===== config.mk =====
export PLATFORM = ihp-sg13g2
export DESIGN_NAME = if_stage_flat
export DESIGN_NICKNAME = d
export VERILOG_FILES = /design/src/rtl/imem_if.sv /design/src/rtl/if_stage.sv /design/src/flat_wrapper.sv
export SDC_FILE = /design/constraint.sdc
export NUM_CORES = 1
export LEC_CHECK = 0
export BUFFER_PORTS_ARGS = -buffer_cell sg13g2_buf_2
export CAP_MARGIN = 20
export CELL_PAD_IN_SITES_DETAIL_PLACEMENT = 0
export CELL_PAD_IN_SITES_GLOBAL_PLACEMENT = 1
export CORE_MARGIN = 20
export CORE_UTILIZATION = 49
export CTS_CLUSTER_SIZE = 6
export DETAILED_ROUTE_END_ITERATION = 10
export GPL_ROUTABILITY_DRIVEN = 0
export GPL_TIMING_DRIVEN = 0
export PLACE_DENSITY_LB_ADDON = 0.1
export SYNTH_ARGS = -nofsm -noshare
export SYNTH_HDL_FRONTEND = slang
export SYNTH_SLANG_ARGS = --single-unit

===== constraint.sdc =====
create_clock -name clk -period 3 [get_ports clk]
set_input_delay 0.15 -clock clk [delete_from_list [all_inputs] [get_ports clk]]
set_output_delay 0.15 -clock clk [all_outputs]
set_load 0.05 [all_outputs]

===== src/rtl/imem_if.sv =====
// Instruction-memory request/response channel between the fetch stage and imem.
// One request strobe per fetch; the response arrives on a later cycle with rvalid.
interface imem_if;
  logic        req;
  logic [31:0] addr;
  logic        rvalid;
  logic [31:0] rdata;

  modport master (output req, addr, input rvalid, rdata);
  modport slave  (input req, addr, output rvalid, rdata);
endinterface


===== src/rtl/if_stage.sv =====
// Instruction-fetch stage: PC register, single-outstanding imem fetch, one-entry
// hold buffer for responses that arrive during a stall, and the IF/ID register.
module if_stage #(
  parameter logic [31:0] RESET_PC  = 32'h0000_0000,
  parameter logic [31:0] NOP_INSTR = 32'h0000_0013
) (
  input  logic        clk,
  input  logic        rst,
  input  logic        pc_write,
  input  logic        if_id_write,
  input  logic        redirect_valid,
  input  logic [31:0] redirect_pc,
  imem_if.master      imem,
  output logic        if_id_valid,
  output logic [31:0] if_id_pc,
  output logic [31:0] if_id_instr
);

  typedef enum logic [1:0] {S_ISSUE, S_WAIT, S_HOLD, S_DROP} state_t;

  state_t      state, state_nxt;
  logic [31:0] pc_q, pc_nxt, pc_inc, redirect_tgt;
  logic [31:0] buf_pc, buf_instr;
  logic [31:0] dlv_pc, dlv_instr;
  logic        advance, deliver, buf_load;

  assign advance      = pc_write & if_id_write;
  assign pc_inc       = pc_q + 32'd4;
  assign redirect_tgt = {redirect_pc[31:2], 2'b00};

  // NOTE: sequential state uses non-blocking assignments so every register
  // samples the pre-edge values of the others.
  always_ff @(posedge clk) begin
    if (rst) state <= S_ISSUE;
    else     state <= state_nxt;
  end

  // NOTE: every output of a combinational block gets a default first, so no
  // path through the case leaves it unassigned and infers a latch.
  always_comb begin
    state_nxt = state;
    pc_nxt    = pc_q;
    deliver   = 1'b0;
    buf_load  = 1'b0;
    dlv_pc    = buf_pc;
    dlv_instr = buf_instr;
    case (state)
      S_ISSUE: begin
        if (redirect_valid) pc_nxt = redirect_tgt;
        else                state_nxt = S_WAIT;
      end
      S_WAIT: begin
        if (imem.rvalid && redirect_valid) begin
          pc_nxt    = redirect_tgt;
          state_nxt = S_ISSUE;
        end else if (imem.rvalid && advance) begin
          deliver   = 1'b1;
          dlv_pc    = pc_q;
          dlv_instr = imem.rdata;
          pc_nxt    = pc_inc;
        end else if (imem.rvalid) begin
          buf_load  = 1'b1;
          state_nxt = S_HOLD;
        end else if (redirect_valid) begin
          pc_nxt    = redirect_tgt;
          state_nxt = S_DROP;
        end
      end
      S_HOLD: begin
        if (redirect_valid) begin
          pc_nxt    = redirect_tgt;
          state_nxt = S_ISSUE;
        end else if (advance) begin
          deliver   = 1'b1;
          pc_nxt    = pc_inc;
          state_nxt = S_ISSUE;
        end
      end
      S_DROP: begin
        if (redirect_valid) pc_nxt = redirect_tgt;
        if (imem.rvalid)    state_nxt = S_ISSUE;
      end
      default: state_nxt = S_ISSUE;
    endcase
  end

  // Fetch request: a new fetch only when idle, or back-to-back as a response is consumed.
  always_comb begin
    imem.req  = 1'b0;
    imem.addr = pc_q;
    case (state)
      S_ISSUE: imem.req = !redirect_valid;
      S_WAIT: begin
        if (imem.rvalid && advance && !redirect_valid) begin
          imem.req  = 1'b1;
          imem.addr = pc_inc;
        end
      end
      default: ;
    endcase
    if (rst) imem.req = 1'b0;
  end

  always_ff @(posedge clk) begin
    if (rst) pc_q <= RESET_PC;
    else     pc_q <= pc_nxt;
  end

  // NOTE: the buffer payload is not reset; S_HOLD alone marks it as occupied.
  always_ff @(posedge clk) begin
    if (buf_load) begin
      buf_pc    <= pc_q;
      buf_instr <= imem.rdata;
    end
  end

  // Flush beats stall; a write-enabled cycle without a delivery inserts a bubble.
  always_ff @(posedge clk) begin
    if (rst) begin
      if_id_valid <= 1'b0;
      if_id_pc    <= 32'h0;
      if_id_instr <= NOP_INSTR;
    end else if (redirect_valid) begin
      if_id_valid <= 1'b0;
      if_id_instr <= NOP_INSTR;
    end else if (!if_id_write) begin
      if_id_valid <= if_id_valid;
    end else if (deliver) begin
      if_id_valid <= 1'b1;
      if_id_pc    <= dlv_pc;
      if_id_instr <= dlv_instr;
    end else begin
      if_id_valid <= 1'b0;
      if_id_instr <= NOP_INSTR;
    end
  end

endmodule

===== src/flat_wrapper.sv =====
// flat-port wrapper written by rule: the top's interface ports become plain ports
module if_stage_flat 
#(
  parameter logic [31:0] RESET_PC  = 32'h0000_0000,
  parameter logic [31:0] NOP_INSTR = 32'h0000_0013
)
  (clk, rst, pc_write, if_id_write, redirect_valid, redirect_pc, if_id_valid, if_id_pc, if_id_instr, imem_req, imem_addr, imem_rvalid, imem_rdata);
  imem_if imem_i ();
  input  logic clk;
  input  logic rst;
  input  logic pc_write;
  input  logic if_id_write;
  input  logic redirect_valid;
  input  logic [31:0] redirect_pc;
  output logic if_id_valid;
  output logic [31:0] if_id_pc;
  output logic [31:0] if_id_instr;
  output wire logic [$bits(imem_i.req)-1:0] imem_req;
  output wire logic [$bits(imem_i.addr)-1:0] imem_addr;
  input wire logic [$bits(imem_i.rvalid)-1:0] imem_rvalid;
  input wire logic [$bits(imem_i.rdata)-1:0] imem_rdata;
  assign imem_req = imem_i.req;
  assign imem_addr = imem_i.addr;
  assign imem_i.rvalid = imem_rvalid;
  assign imem_i.rdata = imem_rdata;
  if_stage #(.RESET_PC(RESET_PC), .NOP_INSTR(NOP_INSTR)) u_core (.clk(clk), .rst(rst), .pc_write(pc_write), .if_id_write(if_id_write), .redirect_valid(redirect_valid), .redirect_pc(redirect_pc), .imem(imem_i), .if_id_valid(if_id_valid), .if_id_pc(if_id_pc), .if_id_instr(if_id_instr));
endmodule

Yosys cells after proc, flatten, opt, wreduce, memory -nomap -nowiden --
Index checks and enable logic that the tools add are counted.
Operators by class: add/sub/neg operators 1, multiply operators 0, divide/modulo/power cells 0, magnitude comparators 0, equality and inequality tests 9, shift-type cells 0, muxes and demuxes 38, bitwise gates (word level) 2, reduce and logical (&&, ||, !) cells 10
Operators with widths (number):
- 32-bit 2-to-1 mux | 15
- 32-bit one-hot mux with 3 select lines | 1
- 32-bit by 3-bit adder with 32-bit output, second input constant | 1
- 2-bit 2-to-1 mux | 8
- 1-bit 2-to-1 mux | 11
- 2-bit one-hot mux with 4 select lines | 1
- 3-bit by 2-bit != test with 1-bit output, second input constant | 2
- 5-bit AND reduction | 1
- 2-bit equality test, second input constant | 2
- 2-bit != test, second input constant | 2
- 4-bit by 2-bit != test with 1-bit output, second input constant | 1
- 4-bit by 3-bit != test with 1-bit output, second input constant | 1
- 1-bit one-hot mux with 2 select lines | 2
- 2-bit OR reduction | 2
- 1-bit logical AND | 3
- 3-bit AND reduction | 1
- 2-bit by 1-bit equality test with 1-bit output, second input constant | 1
- 2-bit logical NOT | 1
- 2-bit AND reduction | 1
- 1-bit AND | 1
- 1-bit logical NOT | 1
- 1-bit NOT | 1
Word-level totals: bits in registers 163, latch bits 0, bits in writable memories 0, ROM bits 0, output and inout port bits 98, memories kept 0

Logic depth before layout (Yosys ltp) --
Gate-level depths: netlist of run 1.
depth in word-level cells 6, gate-level depth with buffers 9, depth with buffers taken out 5

Worst setup path before layout of run 1 --
Ideal clock, no wire load.
path kind register -> output, start point register u_core.pc_q[12], end point output port imem_addr[30], arrival time 1.529 ns, data required time 2.850 ns, slack 1.321 ns, stages on the path, launching flop included 10, path buffers 4, cells stage by stage dfrbpq_1 > buf_16 > and4_1 > buf_2 > and4_1 > buf_2 > and4_1 > buf_1 > nand4_1 > xnor2_1
On the way: cells in the longest elaborated chain, start to end 3
RTL lines:
- start, declared | RTL line if_stage.sv:22 | logic [31:0] pc_q, pc_nxt, pc_inc, redirect_tgt;
- start signal, assigned | RTL line if_stage.sv:106 | else pc_q <= pc_nxt;
- 32-bit by 3-bit adder with 32-bit output | RTL line if_stage.sv:28 | assign pc_inc = pc_q + 32'd4;
- 32-bit 2-to-1 mux | RTL line if_stage.sv:94 | if (imem.rvalid && advance && !redirect_valid) begin
- 32-bit 2-to-1 mux | RTL line if_stage.sv:91 | case (state)
- end, declared | RTL line flat_wrapper.sv:19 | output wire logic [$bits(imem_i.addr)-1:0] imem_addr;
Every way passes these cells.

Worst setup path in the final report of run 1 --
start point input port if_id_write, end point output port imem_addr[9]
On the way: cells in the longest elaborated chain, start to end 5
RTL lines:
- start, declared | RTL line flat_wrapper.sv:12 | input logic if_id_write;
- 1-bit AND | RTL line if_stage.sv:27 | assign advance = pc_write & if_id_write;
- 1-bit logical AND (2 in series) | RTL line if_stage.sv:94
- 32-bit 2-to-1 mux | RTL line if_stage.sv:94
- 32-bit 2-to-1 mux | RTL line if_stage.sv:91
Every way passes these cells.

==> results of run 1 <==
report_power, final:
group	switching [mW]	internal [mW]
clock network	0.726	1.58
logic	0.303	0.322
registers	0.0685	3.23
total	1.10	5.13
worst max-delay path, stage by stage:
cell and delay [ns]:
dlygate4sd3_1 0.36, buf_2 0.09, buf_1 0.17, nand3b_1 0.19
nor2_1 0.10, buf_2 0.11, buf_1 0.22, buf_2 0.17
buf_1 0.25, buf_2 0.17, buf_1 0.24, nand2_1 0.11
xnor2_1 0.13, buf_2 0.18
cell usage in the layout, fill, tap and decap left out, types with 2 or more instances in the layout:
cell and count:
a21o_1 16, a21oi_1 36, a221oi_1 14, a22oi_1 42
and2_1 14, and3_1 7, and4_1 6, buf_1 124
buf_16 20, buf_2 199, buf_8 36, dfrbpq_1 163
dlygate4sd3_1 40, inv_1 14, mux2_1 129, mux2_2 2
nand2_1 44, nand2b_1 12, nand3_1 31, nand3b_1 5
nand4_1 17, nor2_1 124, nor2b_1 4, nor3_1 38
nor4_1 7, o21ai_1 22, or2_1 3, tiehi 163
xnor2_1 29, xor2_1 8
worst paths after layout:
path / depth (start not counted) / slack, ns / startpoint / endpoint
worst max-delay path: 14 / 0.20 / if_id_write / imem_addr[9]
worst min-delay path: 3 / 0.03 / redirect_pc[18] / u_core.pc_q[18]
worst max register to register: 10 / 1.04 / u_core.state[0] / u_core.buf_pc[29]
worst min register to register: 2 / 0.30 / u_core.buf_pc[2] / u_core.if_id_pc[2]
final cells by class:
type	instances	area, um2	share of cell area
multi-input cells	613	7004	0.3276
flip-flops and latches	163	7985	0.3735
clock buffers	49	1504	0.07036
clock inverters	3	16.33	0.0007639
inverters	11	59.88	0.002801
tie cells	163	1183	0.05534
repair buffers	270	2616	0.1224
plain buffers	101	1009	0.04719
registers in the layout, indices dropped and copies added (netlist names):
register and cells:
u_core.state 2, u_core.if_id_instr 32, u_core.pc_q 32, u_core.if_id_valid 1
u_core.if_id_pc 32, u_core.buf_instr 32, u_core.buf_pc 32
routing by layer:
metal,GRT usage,share of wire,vias to the layer above
Metal3,0.1730,0.45,207
Metal5,0,0.00015,-
Metal1,-,-,4030
Metal2,0.2703,0.52,3557
Metal4,0.001091,0.030,2
logic make-up after synthesis:
kind of cell / count (synthesis) / synth area share
simple gates: 314 / 0.1669
flops: 163 / 0.4971
compound gates: 131 / 0.08733
mux: 131 / 0.1482
buf+inv: 112 / 0.06653
xor+xnor: 37 / 0.03343
other cells: 1 / 0.0004518
repair_timing:
item	CTS	global route
hold endpoints to repair	40	0
hold buffers	40	0
gates resized for setup	0	0
through the flow:
stage / instance area, um2 / power [mW] / util
after floorplan: 17240 / 3.725 / -
after global placement: 18710 / 3.869 / 0.5835
final: 21380 / 6.231 / 0.6667
after global routing: 21380 / 6.420 / 0.6667
after CTS: 21380 / 6.253 / 0.6667
after detailed placement: 19200 / 3.902 / 0.5989
==> run summary, run 1 <==
status = finished, violations left
failing checks = fanout limit
first-pass GRT wire length = 59.03 mm
setup ws final = 0.1994 ns
clk slew on worst S/H paths = 0.03 ns
worst path required time = 2.85 ns
worst endpoint data arrival time = 2.65 ns
Yosys cell types = 33
Clock Tree Buf Depth = 3
clock sinks = 163
average cell area after synthesis = 18.07 um2
HPWL Detailed = 30.94 mm
VDD IR-drop max = 5498 uV
CTS tree = done
TritonCTS buffer count = 49
n_taps = 0
die area = 48870 um2
WL Metal4 = 1.179 mm
Synthesis Warnings = 1
Leakage Power = 804.0 nW
H-tree depth = 5
port bufs = 162
antenna fix cells = 0
wl on Metal2 = 20.84 mm
largest net degree at the start of global routing = 17
All-Layer GR Usage = 0.1084
total congestion overflow = 0
Vias/cell = 5.678
worst setup path class = in -> out
share of layout cells above drive strength 1 = 0.1894
Routed Antenna Nets = 0
register area share after synthesis = 0.4971
clk_skew = 0.007593 ns
drt first pass iters = 5
DIE HEIGHT = 221.1 um
CP Launch Type = primary input
initial core utilization = 0.5010
core footprint = 32060 um2
area growth from synthesis to layout = 33.07%
top cells by area in the synthesized netlist = dfrbpq_1, mux2_1, nor2_1, a22oi_1, xnor2_1
Metal3 routed WL = 17.92 mm
top_reg_cell synth = dfrbpq_1
Clock Latency Late Sink = 0.37 ns
Final period util = 0.9335
RSZ-0062 raised after global routing = false
DP Cell Count = 1281
Mapped Cells = 889
nets@finish = 1442
via count = 7796
most common cell in the netlist = dfrbpq_1
Fill cells = 1628
Setup TNS = 0 ns
slew margin rel. = 0.7992
Max Clock Freq = 357.1 MHz
Final Hold Viols = 0
postcts setup bufs = 0
final WL = 39.94 mm
Ports = 168
Max Cap Violations = 0
setup violators final = 0
CP Capture Type = primary output
pre-CTS WS = 0.5486 ns
DR WL/cell = 29.09 um
CP max FO = 8
Root Driver = buf_8
drt drc = 0
Pwr Density = 291.5 nW/um2
post-synth top area share = 0.4971
Slew @ Worst Pin = 0.5034 ns
biggest area consumer among synthesized cells = dfrbpq_1
initial antenna violation count = 0
final worst path period need = 2.801 ns
Post-Synthesis Cell Area = 16060 um2
vias in the first global route = 8021
max-slew violation count = 0
std cell rows = 47
#FFs+latches synth = 163
initial detailed-routing violation count = 377
non-filler cells, final = 1373
max-fanout violation count = 1
worst hold slack = 0.03118 ns
chip width = 221.1 um
Hold Path Class = in -> reg
most common library cells after synthesis = dfrbpq_1, mux2_1, nor2_1
Note: power is estimated with default switching activity, not from simulation.
==> inputs of run 2 (changes only) <==
GPL_TIMING_DRIVEN = default   (was 0)
==> run summary, run 2 (synthesized netlist as in run 1, its figures left out) <==
switching power total = 1.071 mW
first-pass GRT wire length = 54.04 mm
Post-CTS Hold Buffers = 38
postcts setup bufs = 0
status = finished, violations left
DIE HEIGHT = 221.1 um
wl on Metal2 = 18.93 mm
die area = 48870 um2
vias in the first global route = 7952
commonest non-fill, non-tap cell in the layout = buf_2
PostCTS Resize Cnt = 0
drt drc = 0
switching part of the total power = 0.1734
failing checks = fanout limit
n_taps = 0
worst hold start = redirect_pc[8]
crit path launch = u_core.state[0]
Clock Latency Late Sink = 0.37 ns
max-slew violation count = 0
Vias/cell = 5.612
final worst path period need = 2.228 ns
CTS tree = done
Ports = 168
Max Clock Freq = 448.8 MHz
initial detailed-routing violation count = 323
Routed Antenna Nets = 0
All-Layer GR Usage = 0.09649
internal power consumption = 5.106 mW
combinational group share of total power = 0.090
CP max FO = 7
clock share of power = 0.374
CP Capture Type = primary output
Max Cap Violations = 0
core footprint = 32060 um2
worst setup path class = reg -> out
WL Metal4 = 662 um
CP Launch Type = flop
cells on worst reg2reg path = 8
Metal3 routed WL = 15.49 mm
clk slew on worst S/H paths = 0.03 ns
antenna fix cells = 0
final WL = 35.09 mm
total congestion overflow = 0
RSZ-0062 raised after global routing = false
initial antenna violation count = 0
max incr delay on CP = 0.38 ns
nets@finish = 1366
chip width = 221.1 um
FF-to-FF End = u_core.if_id_instr[1]
Finished Cell Area = 20550 um2
non-filler cells, final = 1297
Pwr Density = 300.6 nW/um2
TritonCTS buffer count = 49
setup violators final = 0
Slew @ Worst Pin = 0.5092 ns
slew margin rel. = 0.7969
H-tree depth = 5
worst endpoint data arrival time = 2.08 ns
share of layout cells above drive strength 1 = 0.1704
Root Driver = buf_8
Hold Path Class = in -> reg
cells along the critical path = nand3b_1, nor2_1, buf_2, buf_1, nand4_1, xnor2_1, buf_2
Final period util = 0.7427
largest net degree at the start of global routing = 17
port bufs = 165
clock sinks = 163
DP Cell Count = 1206
most frequent cells in the layout = buf_2, dfrbpq_1, tiehi, mux2_1, nor2_1
clk_skew = 0.006367 ns
HPWL Detailed = 26.95 mm
Cell Area, Placed = 18390 um2
sequential share of power = 0.537
Leakage Power = 849.1 nW
Crit-path slowest cell = nor2_1
DR WL/cell = 27.05 um
worst hold slack = 0.02709 ns
final core occ = 0.6410
worst reg2reg setup slack = 1.10 ns
worst hold path depth = 3
initial core utilization = 0.5010
via count = 7279
max-fanout violation count = 1
Setup TNS = 0 ns
Hold Path End = u_core.pc_q[8]
std cell rows = 47
Crit path top cell by count = buf_2
FF-to-FF Start = u_core.state[0]
VDD IR-drop max = 5284 uV
Final Hold Viols = 0
drt first pass iters = 5
Clock Tree Buf Depth = 3
area growth from synthesis to layout = 27.93%
worst path required time = 2.85 ns
==> run 2: cell count changes in the layout (fill, tap and decap cells not counted) <==
cell	delta
buf_2	-31
buf_8	-3
dlygate4sd3_1	-1
buf_1	-36
buf_16	-4
buf_4	-1
==> run 2: worst max-delay path by stage <==
stage          cells past startpoint  slack [ns]                    end
2_1_floorplan                      9        1.32          imem_addr[30]
3_3_place_gp                       8        1.12  u_core.if_id_instr[1]
3_5_place_dp                       8        1.11  u_core.if_id_instr[1]
4_1_cts                            7        0.76          imem_addr[30]
5_1_grt                            7        0.59          imem_addr[30]
6_report                           7        0.77          imem_addr[30]
==> run 2: layer usage <==
| layer | vias up | share of wire | global-route usage |
|---|---|---|---|
| Metal5 | - | 0 | 0 |
| Metal4 | 0 | 0.019 | 0.0007272 |
| Metal3 | 113 | 0.44 | 0.1553 |
| Metal2 | 3292 | 0.54 | 0.2391 |
| Metal1 | 3874 | - | - |
==> run 2: worst max-delay path: cells and delay by family, from the launching register on <==
family                    cells  cell delay [ns]
xor gates and xnor gates      1             0.12
buffers and inverters         3             0.57
DFF                           1             0.23
and+or+nand+nor               3             0.77
==> run 2: power groups by stage <==
stage,Clock (mW),Sequential (mW),Combinational [mW]
finish,2.31,3.31,0.554
global route,2.43,3.33,0.607
CTS,2.33,3.32,0.553
detailed placement,0,3.34,0.516
global placement,0,3.33,0.510
floorplan,0,3.31,0.411
==> run 2: final cells by class <==
cell class                 instances  area [um2]
clock buffer                      49        1504
clock inverter                     3       16.33
multi-input combinational        613        7004
tie                              163        1183
sequential                       163        7985
inverter                          11       59.88
timing repair buffer             295        2800
fill                            1626       11510
==> run 2: metrics by stage <==
stage | power [mW] | worst slack, ns
global placement | 3.842 | 1.123
floorplan | 3.725 | 1.321
detailed placement | 3.856 | 1.110
CTS | 6.202 | 0.7582
finish | 6.178 | 0.7719
global route | 6.374 | 0.5876
==> inputs of run 3 (changes only) <==
CORE_UTILIZATION = 41   (was 49)
clock period = 2 ns   (was 3 ns; I/O delays follow)
==> run summary, run 3 (synthesized netlist as in run 1, its figures left out) <==
status = finished, violations left
failing checks = fanout limit
initial detailed-routing violation count = 397
worst hold slack = 0.02224 ns
std cell rows = 51
VDD IR-drop max = 11270 uV
Root Driver = buf_8
chip width = 237.9 um
clk_skew = 0.02392 ns
Routed Antenna Nets = 0
final WL = 36.65 mm
total congestion overflow = 0
Final period util = 0.9250
TritonCTS buffer count = 49
share of layout cells above drive strength 1 = 0.1916
area of the multi-input gates = 7062 um2
via count = 7359
core footprint = 38120 um2
drt drc = 0
Max Cap Violations = 0
worst path required time = 1.90 ns
largest net degree at the start of global routing = 17
DR top layer = Metal5
Max Clock Freq = 540.5 MHz
Crit-path slowest cell = nand4_1
DR WL/cell = 27.33 um
max-slew violation count = 0
nets@finish = 1410
worst setup path class = reg -> out
Setup TNS = 0 ns
Slew @ Worst Pin = 0.4847 ns
vias in the first global route = 7857
final worst path period need = 1.850 ns
Leakage Power = 1180 nW
max incr delay on CP = 0.24 ns
Clock Tree Buf Depth = 3
drt first pass iters = 4
initial antenna violation count = 0
initial core utilization = 0.4214
area growth from synthesis to layout = 32.05%
die area = 56620 um2
most frequent cells in the layout = buf_2, tiehi, dfrbpq_1, mux2_1, nor2_1
CP top delay family = simple AND/OR/NAND/NOR gates
wl on Metal2 = 18.63 mm
Fill cells = 2158
CP Capture Type = primary output
clk slew on worst S/H paths = 0.03 ns
Pwr Density = 438.9 nW/um2
Hold Path Class = in -> reg
Ports = 168
Clock Latency Late Sink = 0.39 ns
max-fanout violation count = 1
Metal3 routed WL = 17.22 mm
Register Area = 8002 um2
slew margin rel. = 0.8067
clock sinks = 163
Final Hold Viols = 0
cells along the critical path = and4_1, and3_2, nand4_1, nor2_1, xor2_1, buf_2
commonest non-fill, non-tap cell in the layout = buf_2
setup violators final = 0
RSZ-0062 raised after global routing = false
port bufs = 165
first-pass GRT wire length = 55.41 mm
All-Layer GR Usage = 0.08486
antenna fix cells = 0
WL Metal4 = 788 um
worst endpoint data arrival time = 1.75 ns
CP max FO = 7
H-tree depth = 5
n_taps = 0
CP Launch Type = flop
Vias/cell = 5.488
DIE HEIGHT = 237.9 um
CP Buf/Inv Count = 1
CTS tree = done
HPWL Detailed = 27.79 mm
-- run 3: changes by cell type in the layout (fill, tap and decap cells not counted), moves of 4 or more --
cell / delta
dfrbpq_2: +9
buf_2: +6
dfrbpq_1: -9
buf_4: +4
dlygate4sd3_1: +18
buf_1: +12
buf_8: +4
-- run 3: worst paths after layout --
kind                                  startpoint            endpoint  slack, ns  cells past startpoint
worst max-delay path             u_core.pc_q[16]       imem_addr[19]       0.15                      6
worst min-delay path             redirect_pc[27]     u_core.pc_q[27]       0.02                      4
worst min register to register  u_core.buf_pc[2]  u_core.if_id_pc[2]       0.29                      2
worst max register to register   u_core.state[0]   u_core.buf_pc[21]       0.32                      7
-- run 3: what timing repair did --
| action | 4_1_cts | 5_1_grt |
|---|---|---|
| setup buffers | 2 | 17 |
| gates resized for setup | 6 | 26 |
| hold buffers | 53 | 4 |
| pin swaps | 1 | 10 |
| hold endpoints to repair | 57 | 4 |
| endpoints found under the setup margin | 9 | 24 |
-- run 3: per-stage QoR --
step                setup WS (ns)  cell area, um2  std cells  power (mW)    util
global route            0.0008511           21210       1341       9.636  0.5564
finish                     0.1499           21210       1341       9.310  0.5564
detailed placement         0.2349           18490       1213       5.790  0.4851
global placement           0.2709           18490       1213       5.777  0.4851
floorplan                  0.3713           17240       1051       5.587       -
CTS                      0.001883           20910       1320       9.355  0.5484
-- run 3: final cells by class --
cell class	count	share of cell area
Sequential cell	163	0.3772
Multi-Input combinational cell	613	0.3329
Timing Repair Buffer	339	0.1597
Clock buffer	49	0.07090
Tie cell	163	0.05576
Inverter	11	0.002822
Clock inverter	3	0.0007698
-- run 3: worst min-delay path, cell delays in order --
cell and delay (ns):
buf_2 0.06, a22oi_1 0.08, nor2_1 0.04, a21o_1 0.07
-- run 3: layer usage --
layer | vias to the layer above | track usage
Metal5 | - | 0
Metal4 | 2 | 0.0005335
Metal3 | 109 | 0.1428
Metal2 | 3291 | 0.2021
Metal1 | 3957 | -
-- run 3: power breakdown --
group	total [mW]	internal, mW	switching, mW
combinational	0.859	0.468	0.392
sequential	4.97	4.85	0.128
clock	3.48	2.38	1.10
